<file path="src/rtl/chg_entry_queue.sv">
// Change-record FIFO feeding the Y-integration core, with list terminator detection.
// Optional SYM_EXPAND_EN: off-diagonal records are presented twice (as stored, then row/col swapped).
module chg_entry_queue #(
    parameter int DEPTH = 8
) (
    input  logic        clock,
    input  logic        reset,
    input  logic [15:0] in_row,
    input  logic [15:0] in_col,
    input  logic [23:0] in_real,
    input  logic [23:0] in_img,
    input  logic        in_valid,
    output logic        in_ready,
    output logic [15:0] out_row,
    output logic [15:0] out_col,
    output logic [23:0] out_real,
    output logic [23:0] out_img,
    output logic        out_valid,
    input  logic        out_ready,
    output logic        list_done,
    output logic [15:0] entry_cnt
);

    localparam int AW = (DEPTH > 1) ? $clog2(DEPTH) : 1;
    localparam int CW = AW + 1;

    logic [79:0]   mem [DEPTH];
    logic [AW-1:0] wr_ptr_q, wr_ptr_d;
    logic [AW-1:0] rd_ptr_q, rd_ptr_d;
    logic [CW-1:0] count_q, count_d;
    logic          list_end_q, list_end_d;
    logic [15:0]   entry_cnt_q, entry_cnt_d;

    logic [79:0] head;
    logic [15:0] head_row, head_col;
    logic        is_term, in_hs, push, pop, deq, mirror;

    assign head     = mem[rd_ptr_q];
    assign head_row = head[79:64];
    assign head_col = head[63:48];

    assign is_term = (in_row == 16'hFFFF) && (in_col == 16'hFFFF);
    assign in_hs   = in_valid && in_ready;
    assign push    = in_hs && !is_term;
    assign pop     = out_valid && out_ready;

`ifdef SYM_EXPAND_EN
    typedef enum logic {ORIG, MIRROR} state_e;
    state_e state_q;

    assign mirror = (state_q == MIRROR);
    // Off-diagonal heads stay put for one extra handshake to emit the transposed copy.
    assign deq    = pop && (mirror || (head_row == head_col));

    always_ff @(posedge clock or posedge reset) begin
        if (reset) begin
            state_q <= ORIG;
        end else if (pop) begin
            state_q <= (!mirror && (head_row != head_col)) ? MIRROR : ORIG;
        end
    end
`else
    assign mirror = 1'b0;
    assign deq    = pop;
`endif

    always_comb begin
        wr_ptr_d    = wr_ptr_q;
        rd_ptr_d    = rd_ptr_q;
        count_d     = count_q;
        list_end_d  = list_end_q;
        entry_cnt_d = entry_cnt_q;
        if (push) wr_ptr_d = wr_ptr_q + 1'b1;
        if (deq)  rd_ptr_d = rd_ptr_q + 1'b1;
        case ({push, deq})
            2'b10:   count_d = count_q + 1'b1;
            2'b01:   count_d = count_q - 1'b1;
            default: count_d = count_q;
        endcase
        if (in_hs && is_term) list_end_d = 1'b1;
        if (pop && (entry_cnt_q != 16'hFFFF)) entry_cnt_d = entry_cnt_q + 16'd1;
    end

    always_ff @(posedge clock or posedge reset) begin
        if (reset) begin
            wr_ptr_q    <= '0;
            rd_ptr_q    <= '0;
            count_q     <= '0;
            list_end_q  <= 1'b0;
            entry_cnt_q <= '0;
        end else begin
            wr_ptr_q    <= wr_ptr_d;
            rd_ptr_q    <= rd_ptr_d;
            count_q     <= count_d;
            list_end_q  <= list_end_d;
            entry_cnt_q <= entry_cnt_d;
        end
    end

    // Storage needs no reset; contents are only observed while out_valid is high.
    always_ff @(posedge clock) begin
        if (push) mem[wr_ptr_q] <= {in_row, in_col, in_real, in_img};
    end

    assign in_ready  = !list_end_q && (count_q != CW'(DEPTH));
    assign out_valid = (count_q != '0);
    // Count clears asynchronously, so gating on out_valid forces zero data during reset.
    assign out_row   = !out_valid ? 16'd0 : (mirror ? head_col : head_row);
    assign out_col   = !out_valid ? 16'd0 : (mirror ? head_row : head_col);
    assign out_real  = !out_valid ? 24'd0 : head[47:24];
    assign out_img   = !out_valid ? 24'd0 : head[23:0];
    assign list_done = list_end_q && (count_q == '0) && !mirror;
    assign entry_cnt = entry_cnt_q;

endmodule
</file>
<file path="config.mk">
export PLATFORM = asap7
export DESIGN_NAME = chg_entry_queue
export DESIGN_NICKNAME = d
export VERILOG_FILES = /design/src/rtl/chg_entry_queue.sv
export SDC_FILE = /design/constraint.sdc
export NUM_CORES = 1
export LEC_CHECK = 0
export BUFFER_PORTS_ARGS = -buffer_cell BUFx2_ASAP7_75t_R
export CORE_MARGIN = 2
export CORE_UTILIZATION = 30
export CORNER = TC
export DETAILED_ROUTE_END_ITERATION = 8
export PLACE_DENSITY = 0.54
export SYNTH_ARGS = -nofsm -noshare
export SYNTH_HDL_FRONTEND = slang
export SYNTH_SLANG_ARGS = --single-unit
</file>
<file path="constraint.sdc">
# times in ps, capacitances in fF
create_clock -name clock -period 1010 [get_ports clock]
set_input_delay 202 -clock clock [delete_from_list [all_inputs] [get_ports clock]]
set_output_delay 202 -clock clock [all_outputs]
set_load 2 [all_outputs]
</file>
==> summary.md, run 1 <==
| Metric | Value |
|---|---|
| Endpoints failing hold | 0 |
| TritonCTS buffer count | 38 |
| DP Wirelength | 7.27 mm |
| CP dominant cell by count | BUFx3 |
| Fin. max-slew vios | 0 |
| Buffers on Ports | 182 |
| Number of synthesis warnings | 1 |
| Post-Route WL | 14.2 mm |
| Seq cells post-synth | 667 |
| Floorplan row count | 148 |
| Root Buffer | BUFx8 |
| Crit path max fanout | 84 |
| Largest delay contributor family on the critical path | buffers and inverters |
| Setup TNS | 0 ps |
| Skew final | 11.3 ps |
| Remaining global-route overflow | 0 |
| IO Pins | 183 |
| Outcome | finished, final reports clean |
| Final Cell Area | 500 µm² |
| Residual DRC | 0 |
| Power, Total | 4.42 mW |
| Sink Count | 667 |
| Final setup viols | 0 |
| Worst hold slack | 62.3 ps |
| Leak | 410 nW |
| Synth-to-layout area growth | 2.54% |
| Drt pass-1 iters | 4 |
| Vias | 37153 |
| CTS clk-pin slew, worst paths | 18 ps |
| Total track usage | 0.0827 |
| M2 wire length | 5.94 mm |
| RSZ-0062 raised after global routing | false |
| Worst relative slew slack | 0.0762 |
| H-tree depth | 2 |
| Worst-path cell chain | BUFx3 > BUFx3 > OA211x2 > OR3x1 > AND3x1 > BUFx2 |
| Post-CTS Hold Buffers | 0 |
| Reg area | 197 µm² |
| CTS tree | built |
| Tmin final | 766 ps |
| Max_cap viols | 0 |
| Register area share after synthesis | 0.404 |
| Antenna Cells | 0 |
| FILL cells | 7495 |
| Post-Synthesis Cells | 4069 |
| Mapped cell area | 488 µm² |
| Vias in the first global route | 31937 |
| Crit path max-delay cell type | BUFx3 |
| Die height | 44.3 µm |
| WP data arrival | 564 ps |
| Netlist cell types | 31 |
| Routed len/inst | 3.29 µm |
| Slew @ Worst Pin | 296 ps |
| Final net count | 4013 |
| CP endpoint kind | output pin |
| Die Area | 0.00196 mm² |
| Power per cell area | 8830 mW/mm² |
| Dpl cells | 4256 |
| Core area | 0.00161 mm² |
| Post-CTS resize count | 0 |
| Non-Filler Instances | 4327 |
| Worst setup path category | reg -> out |
| Postcts setup bufs | 0 |
| First-pass GRT wire length | 20.2 mm |
| GPL Wtd Cong | 0.534 |
| Data required, critical path | 808 ps |
| Worst min path class | reg -> reg |
| CTS max path bufs | 3 |
| Routed Antenna Nets | 0 |
| Fmax | 1300 MHz |
| Iteration-0 DRC Markers | 795 |
| Max IR drop VDD | 2.49 mV |
| Pin count of the biggest net entering global routing | 155 |
| Layout cell share with drive strength beyond 1 | 0.229 |
| Clk Latency, worst-skew pair | 100 ps |
| Routed M4 length | 1.24 mm |
| Worst path bufs/invs | 3 |
| Die W | 44.3 µm |
| Initial core utilization | 0.303 |
| CP Launch Type | flop |
| Vias per inst | 8.59 |
| Placement Cell Area | 482 µm² |
| Fin crit share | 0.759 |
| Avg Cell Area, Syn | 0.120 µm² |
| CP peak stage delay | 106 ps |
| Multi-input logic area | 225 µm² |
| M3 wire len | 6.52 mm |
cell usage in the layout (no fill, tap or decap):
cell type,n
INVx1,668
DFFHQNx1,640
AND4x1,410
AO21x1,404
NAND2x1,328
OA211x2,321
OR4x1,252
OA21x2,240
BUFx2,185
OR3x1,173
AND3x1,89
BUFx3,41
BUFx16f,36
DFFASRHQNx1,27
TIEHIx1,27
XNOR2x2,14
BUFx6f,14
OR5x1,11
AND2x2,11
BUFx4f,9
INVx3,8
BUFx10,8
OAI21x1,6
NOR2x1,5
BUFx8,5
BUFx24,5
OR2x2,3
AOI21x1,3
AO32x1,3
AND5x2,3
AND3x2,1
AND2x4,1
AND5x1,1
NAND2x2,1
AOI211x1,1
INVx4,1
FAx1,1
sequential cells by signal (all words and copies together) (netlist names):
name,cells
list_end_q,1
entry_cnt,16
mem,640
wr_ptr_q,3
rd_ptr_q,3
count_q,4
power by group:
group | switching (mW) | leakage [nW] | internal [mW] | total (mW)
Combinational | 1.08 | 234 | 1.06 | 2.14
Clock | 0.289 | 25.1 | 0.331 | 0.620
Sequential | 0.189 | 151 | 1.46 | 1.65
metrics by stage:
stage	utilization	worst slack, ps
6_report	0.311	244
5_1_grt	0.311	221
4_1_cts	0.310	235
3_5_place_dp	0.300	317
3_3_place_gp	0.300	326
2_1_floorplan	-	467
worst register-to-register path: stages, from the launching register on:
cell and delay [ps]:
DFFASRHQNx1 86, AND3x2 33, AOI21x1 34, AND2x4 108, BUFx3 131, BUFx6f 117
AND4x1 81, AO21x1 18
cell families after synthesis:
logic type                 synth area share
AOI/OAI and AO/OA                     0.203
xor gates and xnor gates            0.00460
DFF                                   0.404
buffers and inverters                 0.135
adders and majority gates          0.000419
other                             0.0000897
and+or+nand+nor                       0.253
cell usage after synthesis, drive strengths merged:
library cell	number	area, µm²
AOI21	3	0.350
AO21	404	35.3
AND4	410	41.8
OR2	3	0.262
INV	671	29.3
OA21	240	24.5
AND2	12	1.11
BUF	448	36.5
FA	1	0.204
OR3	173	15.1
OAI21	6	0.700
NAND2	329	28.8
AND3	90	7.89
DFFHQN	640	187
OR4	252	25.7
OA211	321	37.4
AOI211	1	0.175
OR5	11	1.28
DFFASRHQN	27	10.2
XNOR2	14	2.25
NOR2	5	0.437
AO32	3	0.350
TIEHI	1	0.0437
AND5	4	0.991
layout make-up:
cell class / instances / area share
clock inverter: 6 / 0.000875
timing repair buffer: 241 / 0.0408
multi-input combinational: 2282 / 0.450
sequential: 667 / 0.394
tap: 371 / 0.0216
clock buffer: 62 / 0.0320
tie: 27 / 0.00236
inverter: 671 / 0.0589
metal layers:
layer | up-vias | track usage
M7 | - | 0
M4 | 196 | 0.0183
M6 | 0 | 0
M2 | 21057 | 0.204
M3 | 2158 | 0.160
M1 | 13740 | -
M5 | 2 | 0.0202
path summary, 6_finish.rpt:
check                                end  slack, ps  depth (start not counted)     startpoint
min in group asynchronous   entry_cnt[6]        165                          2          reset
max reg2reg                   mem[4][35]        384                          7     count_q[0]
max in group asynchronous     list_end_q        787                          2          reset
max                           out_row[3]        244                          6    rd_ptr_q[1]
min                        entry_cnt[15]         62                          1  entry_cnt[15]
min reg2reg                entry_cnt[15]         62                          1  entry_cnt[15]
Power figures use the tool's default switching activity.
==> run 2: changes to the inputs <==
- ABC_AREA: default -> 1
- PLACE_DENSITY: 0.54 -> 0.56
- clock period: 1010 -> 680 ps (I/O delays scaled with it)
==> run 2 against run 1 <==
- worst hold slack got worse by 11 ps
- register-to-register slack got worse by 180 ps
- sequential share of layout area increased by 1.7 points
- flip-flop and latch count unchanged
- clock skew decreased by 0.16 ps
- critical path type unchanged
- first-iteration DRC count decreased by 43%
- core utilization increased by 0.89 points
==> summary.md, run 2 <==
| Metric | Value |
|---|---|
| Outcome | finished, final reports clean |
| Uppermost routed layer | M5 |
| Worst setup path category | reg -> out |
| Skew final | 11.1 ps (-0.156 ps) |
| Residual DRC | 0 (unchanged) |
| First-pass GRT wire length | 15.7 mm (-23%) |
| CTS clk-pin slew, worst paths | 17 ps (about the same) |
| Avg Cell Area, Syn | 0.135 µm² (+13%) |
| Top-count cell post-synth | AO21x1 |
| Routed M4 length | 728 µm (-41%) |
| Commonest cells after routing, fill and taps aside | AO21x1, AOI21x1, NOR2x1 |
| Pin count of the biggest net entering global routing | 87 (-44%) |
| Mapped cell area | 453 µm² (-7.2%) |
| Data required, critical path | 544 ps (-264 ps) |
| Commonest non-fill, non-tap cell in the layout | AO21x1 |
| Post-CTS Hold Buffers | 0 (unchanged) |
| Async SR Flop Fraction | 0.0405 (unchanged) |
| Remaining global-route overflow | 0 (unchanged) |
| Vias | 28793 (-23%) |
| Register area share after synthesis | 0.435 (+0.0311) |
| Max IR drop VDD | 2.88 mV (+16%) |
| Vias in the first global route | 25976 (-19%) |
| Antenna Cells | 0 (unchanged) |
| Die W | 42.8 µm (-3.3%) |
| Hold_sp | mem[4][10] |
| Post-Synthesis Cells | 3351 (-18%) |
| Layout cell share with drive strength beyond 1 | 0.121 (-0.109) |
| Leak | 436 nW (+6.4%) |
| R2R Setup Slk | 205 ps (-179 ps) |
| H-tree depth | 2 (unchanged) |
| GPL Wtd Cong | 0.525 (-1.6%) |
| CTS max path bufs | 3 (unchanged) |
| Seq cells post-synth | 667 (unchanged) |
| CTS tree | built |
| CP Launch Type | flop |
| Synth-to-layout area growth | 5.79% |
| Iteration-0 DRC Markers | 451 (-43%) |
| Total track usage | 0.0670 (-0.0156) |
| Floorplan row count | 143 (-3.4%) |
| R2R depth | 11 (+4) |
| RR Endpoint | mem[2][49] |
| Post-Route WL | 10.4 mm (-27%) |
| Setup TNS | 0 ps (unchanged) |
| DP Wirelength | 6.70 mm (-7.9%) |
| Max FFs per register | 640 (unchanged) |
| Die height | 42.8 µm (-3.3%) |
| Clk Latency, worst-skew pair | 102 ps (+2 ps) |
| Die Area | 0.00184 mm² (-6.5%) |
| Netlist cell types | 25 (-19%) |
| Reg-to-reg startpoint | count_q[0] |
| IO Pins | 183 (unchanged) |
| Routed len/inst | 2.78 µm (-15%) |
| Fin. max-slew vios | 0 (unchanged) |
| M2 wire length | 4.56 mm (-23%) |
| WHS Endpoint | mem[4][10] |
| Slew @ Worst Pin | 262 ps (-33.4 ps) |
| Worst hold path stage count | 1 (unchanged) |
| Power per cell area | 7800 mW/mm² (-12%) |
| Max_cap viols | 0 (unchanged) |
| Buffers on Ports | 182 (unchanged) |
| Most common library cells after synthesis | AO21x1, AOI21x1, NOR2x1 |
| Main synth FF type | DFFHQNx1 |
| M3 wire len | 4.84 mm (-26%) |
| Share of the synthesized area in the top cell type | 0.412 (+0.0295) |
| Top reg by flops | mem |
| Fin crit share | 0.895 |
| Number of synthesis warnings | 1 (unchanged) |
| Worst min path class | reg -> reg |
| Power, Total | 3.73 mW (-15%) |
| Fmax | 1640 MHz |
| Crit path max fanout | 78 (-7.1%) |
| Root Buffer | BUFx8 |
| Core area | 0.00150 mm² (-6.9%) |
| Drt pass-1 iters | 4 (unchanged) |
| Cell taking the most area after synthesis | DFFHQNx1 |
| WP data arrival | 472 ps (-92 ps) |
| Sink Count | 667 (unchanged) |
| Tmin final | 608 ps |
| Routed Antenna Nets | 0 (unchanged) |
| CP endpoint kind | output pin |
| Worst hold slack | 51.6 ps (-10.7 ps) |
| Synth top area cells | DFFHQNx1, AOI21x1, AO21x1 |
| Initial core utilization | 0.302 (-0.000907) |
| Final net count | 3458 (-14%) |
| Endpoints failing hold | 0 (unchanged) |
| Vias per inst | 7.67 (-11%) |
| Final setup viols | 0 (unchanged) |
| RSZ-0062 raised after global routing | false |
| Worst relative slew slack | 0.181 (+0.104) |
| TritonCTS buffer count | 39 (+2.6%) |
[run 2: cell types whose count changed in the layout (fill, tap and decap cells not counted), sizes merged, moves of 321 or more]
cell,previous run,this run
NOR2,5,659
AO21,404,802
INV,677,36
AOI21,3,725
AND4,410,9
OA211,321,0
[run 2: worst max-delay path, stage by stage, from the launching register on]
cell         delay, ps
DFFASRHQNx1         81
BUFx3               35
BUFx6f              27
AO21x1              56
AO21x1              23
AO21x1              23
AOI21x1             14
BUFx2               33
[run 2: cells by family (layout without fill, tap and decap cells)]
logic type | Yosys count | after routing | share of synthesized area
other cells | 1 | 27 | 0.0000966
xor+xnor | 23 | 23 | 0.00815
simple gates | 742 | 742 | 0.147
compound gates | 1536 | 1536 | 0.344
fa+ha+maj | 1 | 1 | 0.000451
buf+inv | 381 | 399 | 0.0653
flops | 667 | 667 | 0.435
[run 2: worst max-delay path by stage]
stage,from,end,cells after the start
global placement,in_col[4],mem[4][25],11
finish,rd_ptr_q[0],out_col[3],7
detailed placement,in_col[4],mem[4][22],11
floorplan,in_col[5],mem[4][59],12
CTS,rd_ptr_q[0],out_row[2],7
global route,rd_ptr_q[1],out_img[23],6
[run 2: area by class of cell]
class	instances	area [µm²]
Timing Repair Buffer	305	26.8
Multi-Input combinational cell	2302	226
Clock buffer	56	14.7
Inverter	31	1.50
Clock inverter	7	1.22
Tap cell	358	10.4
Fill cell	6949	1020
Sequential cell	667	197
Tie cell	27	1.18
[run 2: what timing repair did]
| item | CTS | global route |
|---|---|---|
| resized for setup | 1 | 1 |
| setup endpoints to repair | 1 | 19 |
| setup buffers | 0 | 2 |
[run 2: where the power goes]
group | leakage, nW | switching, mW | internal (mW)
sequential | 140 | 0.0153 | 1.17
combinational | 273 | 0.899 | 0.767
clock | 23.9 | 0.426 | 0.460
total | 436 | 1.34 | 2.39
[run 2: metal layers]
metal,global-route usage,vias to the layer above
M2,0.166,16286
M7,0,-
M6,0,0
M1,-,11278
M5,0.0136,0
M4,0.0169,180
M3,0.130,1049
[run 2: stage by stage]
step           utilization  instances  cell area, µm²  worst slack [ps]
5_1_grt              0.320       3753             479              67.6
2_1_floorplan            -       3377             454               228
3_3_place_gp         0.309       3688             463               108
3_5_place_dp         0.309       3688             463               106
6_report             0.320       3753             479              71.6
4_1_cts              0.320       3751             479              10.5
==> run 3: changes to the inputs <==
- GPL_TIMING_DRIVEN: default -> 0
==> run 3 against run 2 <==
- core utilization increased by 0.57 points
- critical endpoint is now out_img[5]
- via count increased by 6.1%
- largest cell class unchanged
- final cell count increased by 4.0%
- die area unchanged
- largest power group unchanged
==> summary.md, run 3 (synthesis gave the netlist of run 2 again) <==
| Metric | Value |
|---|---|
| WHS Endpoint | mem[5][77] |
| Final net count | 3604 (+4.2%) |
| Buffers on Ports | 102 (-44%) |
| R2R depth | 11 (unchanged) |
| Setup TNS | 0 ps (unchanged) |
| Power, Total | 3.81 mW (+1.9%) |
| Remaining global-route overflow | 0 (unchanged) |
| Max IR drop VDD | 2.29 mV (-21%) |
| Commonest non-fill, non-tap cell in the layout | AO21x1 |
| Worst min path class | reg -> reg |
| Post-Route WL | 12.2 mm (+17%) |
| Vias in the first global route | 27255 (+4.9%) |
| Combinational Power Share | 0.464 (+0.018) |
| CP Launch Type | flop |
| Total track usage | 0.0770 (+0.00999) |
| Pin count of the biggest net entering global routing | 28 (-68%) |
| Crit path max fanout | 10 (-87%) |
| Commonest cells after routing, fill and taps aside | AO21x1, AOI21x1, NOR2x1 |
| Max_cap viols | 0 (unchanged) |
| RSZ-0062 raised after global routing | false |
| CTS max path bufs | 3 (unchanged) |
| Fin. max-slew vios | 0 (unchanged) |
| Vias | 30544 (+6.1%) |
| Hold_sp | mem[5][77] |
| Setup ws final | 26.0 ps (-45.6 ps) |
| Fin crit share | 0.962 (+0.0671) |
| M4 Use GR | 0.0189 (+0.00208) |
| Worst setup path category | reg -> out |
| Sink Count | 667 (unchanged) |
| CTS clk-pin slew, worst paths | 18 ps (about the same) |
| Die height | 42.8 µm (unchanged) |
| Fmax | 1530 MHz (-7.0%) |
| Worst hold path stage count | 1 (unchanged) |
| Final setup viols | 0 (unchanged) |
| Int Pwr | 2.40 mW (+0.20%) |
| IO Pins | 183 (unchanged) |
| Outcome | finished, final reports clean |
| Skew final | 11.4 ps (+0.268 ps) |
| DP Wirelength | 8.90 mm (+33%) |
| Die Area | 0.00184 mm² (unchanged) |
| Pre-CTS WS | 108 ps (+1.97 ps) |
| Data required, critical path | 544 ps (about the same) |
| Gr busiest metal | M2 |
| Antenna Cells | 0 (unchanged) |
| Root Buffer | BUFx8 |
| Routed len/inst | 3.13 µm (+13%) |
| M2 Use GR | 0.194 (+0.0278) |
| Flop pwr share | 0.309 (-0.008) |
| Vias per inst | 7.83 (+2.0%) |
| WP data arrival | 518 ps (+46 ps) |
| Layout cell share with drive strength beyond 1 | 0.157 (+0.0366) |
| Residual DRC | 0 (unchanged) |
| Floorplan row count | 143 (unchanged) |
| R2R Setup Slk | 207 ps (+2 ps) |
| M3 usage | 0.143 (+0.0131) |
| Tmin final | 654 ps (+45.6 ps) |
| Net Sw Power | 1.41 mW (+5.0%) |
| Clk Latency, worst-skew pair | 102 ps (about the same) |
| Drt pass-1 iters | 4 (unchanged) |
| Sw Ratio | 0.370 (+0.0109) |
| Die W | 42.8 µm (unchanged) |
| Top reg by flops | mem |
| CP endpoint kind | output pin |
| Synth-to-layout area growth | 7.66% |
| Iteration-0 DRC Markers | 474 (+5.1%) |
| Worst relative slew slack | 0.227 (+0.0466) |
| Reg-to-reg startpoint | count_q[0] |
| Reg area | 197 µm² (unchanged) |
| Leak | 442 nW (+1.4%) |
| H-tree depth | 2 (unchanged) |
| Power per cell area | 7810 mW/mm² (+0.16%) |
| CTS tree | built |
| Routed Antenna Nets | 0 (unchanged) |
| Placement Cell Area | 472 µm² (+1.9%) |
| Endpoints failing hold | 0 (unchanged) |
| Postcts setup bufs | 0 (unchanged) |
| RR Endpoint | count_q[2] |
| TritonCTS buffer count | 38 (-2.6%) |
| Final Cell Area | 487 µm² (+1.8%) |
| Max FFs per register | 640 (unchanged) |
| Core area | 0.00150 mm² (unchanged) |
| FILL cells | 7146 (+2.8%) |
| Multi-input logic area | 226 µm² (unchanged) |
| Initial core utilization | 0.302 (unchanged) |
| GPL Wtd Cong | 0.566 (+7.8%) |
| First-pass GRT wire length | 17.4 mm (+11%) |
| Clock power share | 0.226 (-0.011) |
| Slew @ Worst Pin | 247 ps (-14.9 ps) |
[run 3: critical path, stage by stage (launching register included)]
cell	delay, ps
DFFASRHQNx1	55
BUFx2	56
INVx2	52
BUFx2	58
BUFx2	50
AO21x1	29
AO21x1	22
AO21x1	22
AOI21x1	22
BUFx2	31
[run 3: timing repair]
item / 4_1_cts / 5_1_grt
endpoints found under the setup margin: 12 / 0
hold buffers: 0 / 0
resized for setup: 1 / 0
[run 3: layout make-up]
class | count | area share
Inverter | 31 | 0.00281
Timing Repair Buffer | 102 | 0.0153
Sequential cell | 667 | 0.404
Buffer | 350 | 0.0579
Multi-Input combinational cell | 2302 | 0.464
Clock inverter | 6 | 0.00275
Tie cell | 27 | 0.00242
Tap cell | 358 | 0.0214
Clock buffer | 60 | 0.0294
[run 3: power by group through the flow]
stage	combinational, mW	sequential [mW]	clock, mW
2_1_floorplan	1.32	1.21	0
3_3_place_gp	1.79	1.22	0
3_5_place_dp	1.79	1.22	0
4_1_cts	1.79	1.18	0.872
5_1_grt	1.86	1.18	0.906
6_report	1.77	1.18	0.862
[run 3: worst max-delay path by stage]
stage / slack [ps] / startpoint / end
finish: 26 / rd_ptr_q[1] / out_img[5]
global route: 4 / rd_ptr_q[1] / out_img[3]
detailed placement: 108 / rd_ptr_q[1] / out_img[23]
global placement: 109 / rd_ptr_q[1] / out_img[23]
CTS: 22 / rd_ptr_q[1] / out_img[23]
floorplan: 228 / in_col[5] / mem[4][59]
[run 3: metal layers]
layer,part of all wire,wire length (µm)
M7,0,0
M6,0,0
M5,0.041,497
M4,0.075,916
M3,0.44,5400
M2,0.44,5390
[run 3: per-stage QoR]
stage,utilization,hold slack [ps],instances
6_report,0.326,51.5,3903
4_1_cts,0.326,52.1,3903
3_3_place_gp,0.315,51.4,3837
5_1_grt,0.326,52.5,3903
3_5_place_dp,0.315,52.1,3837
2_1_floorplan,-,50.5,3377
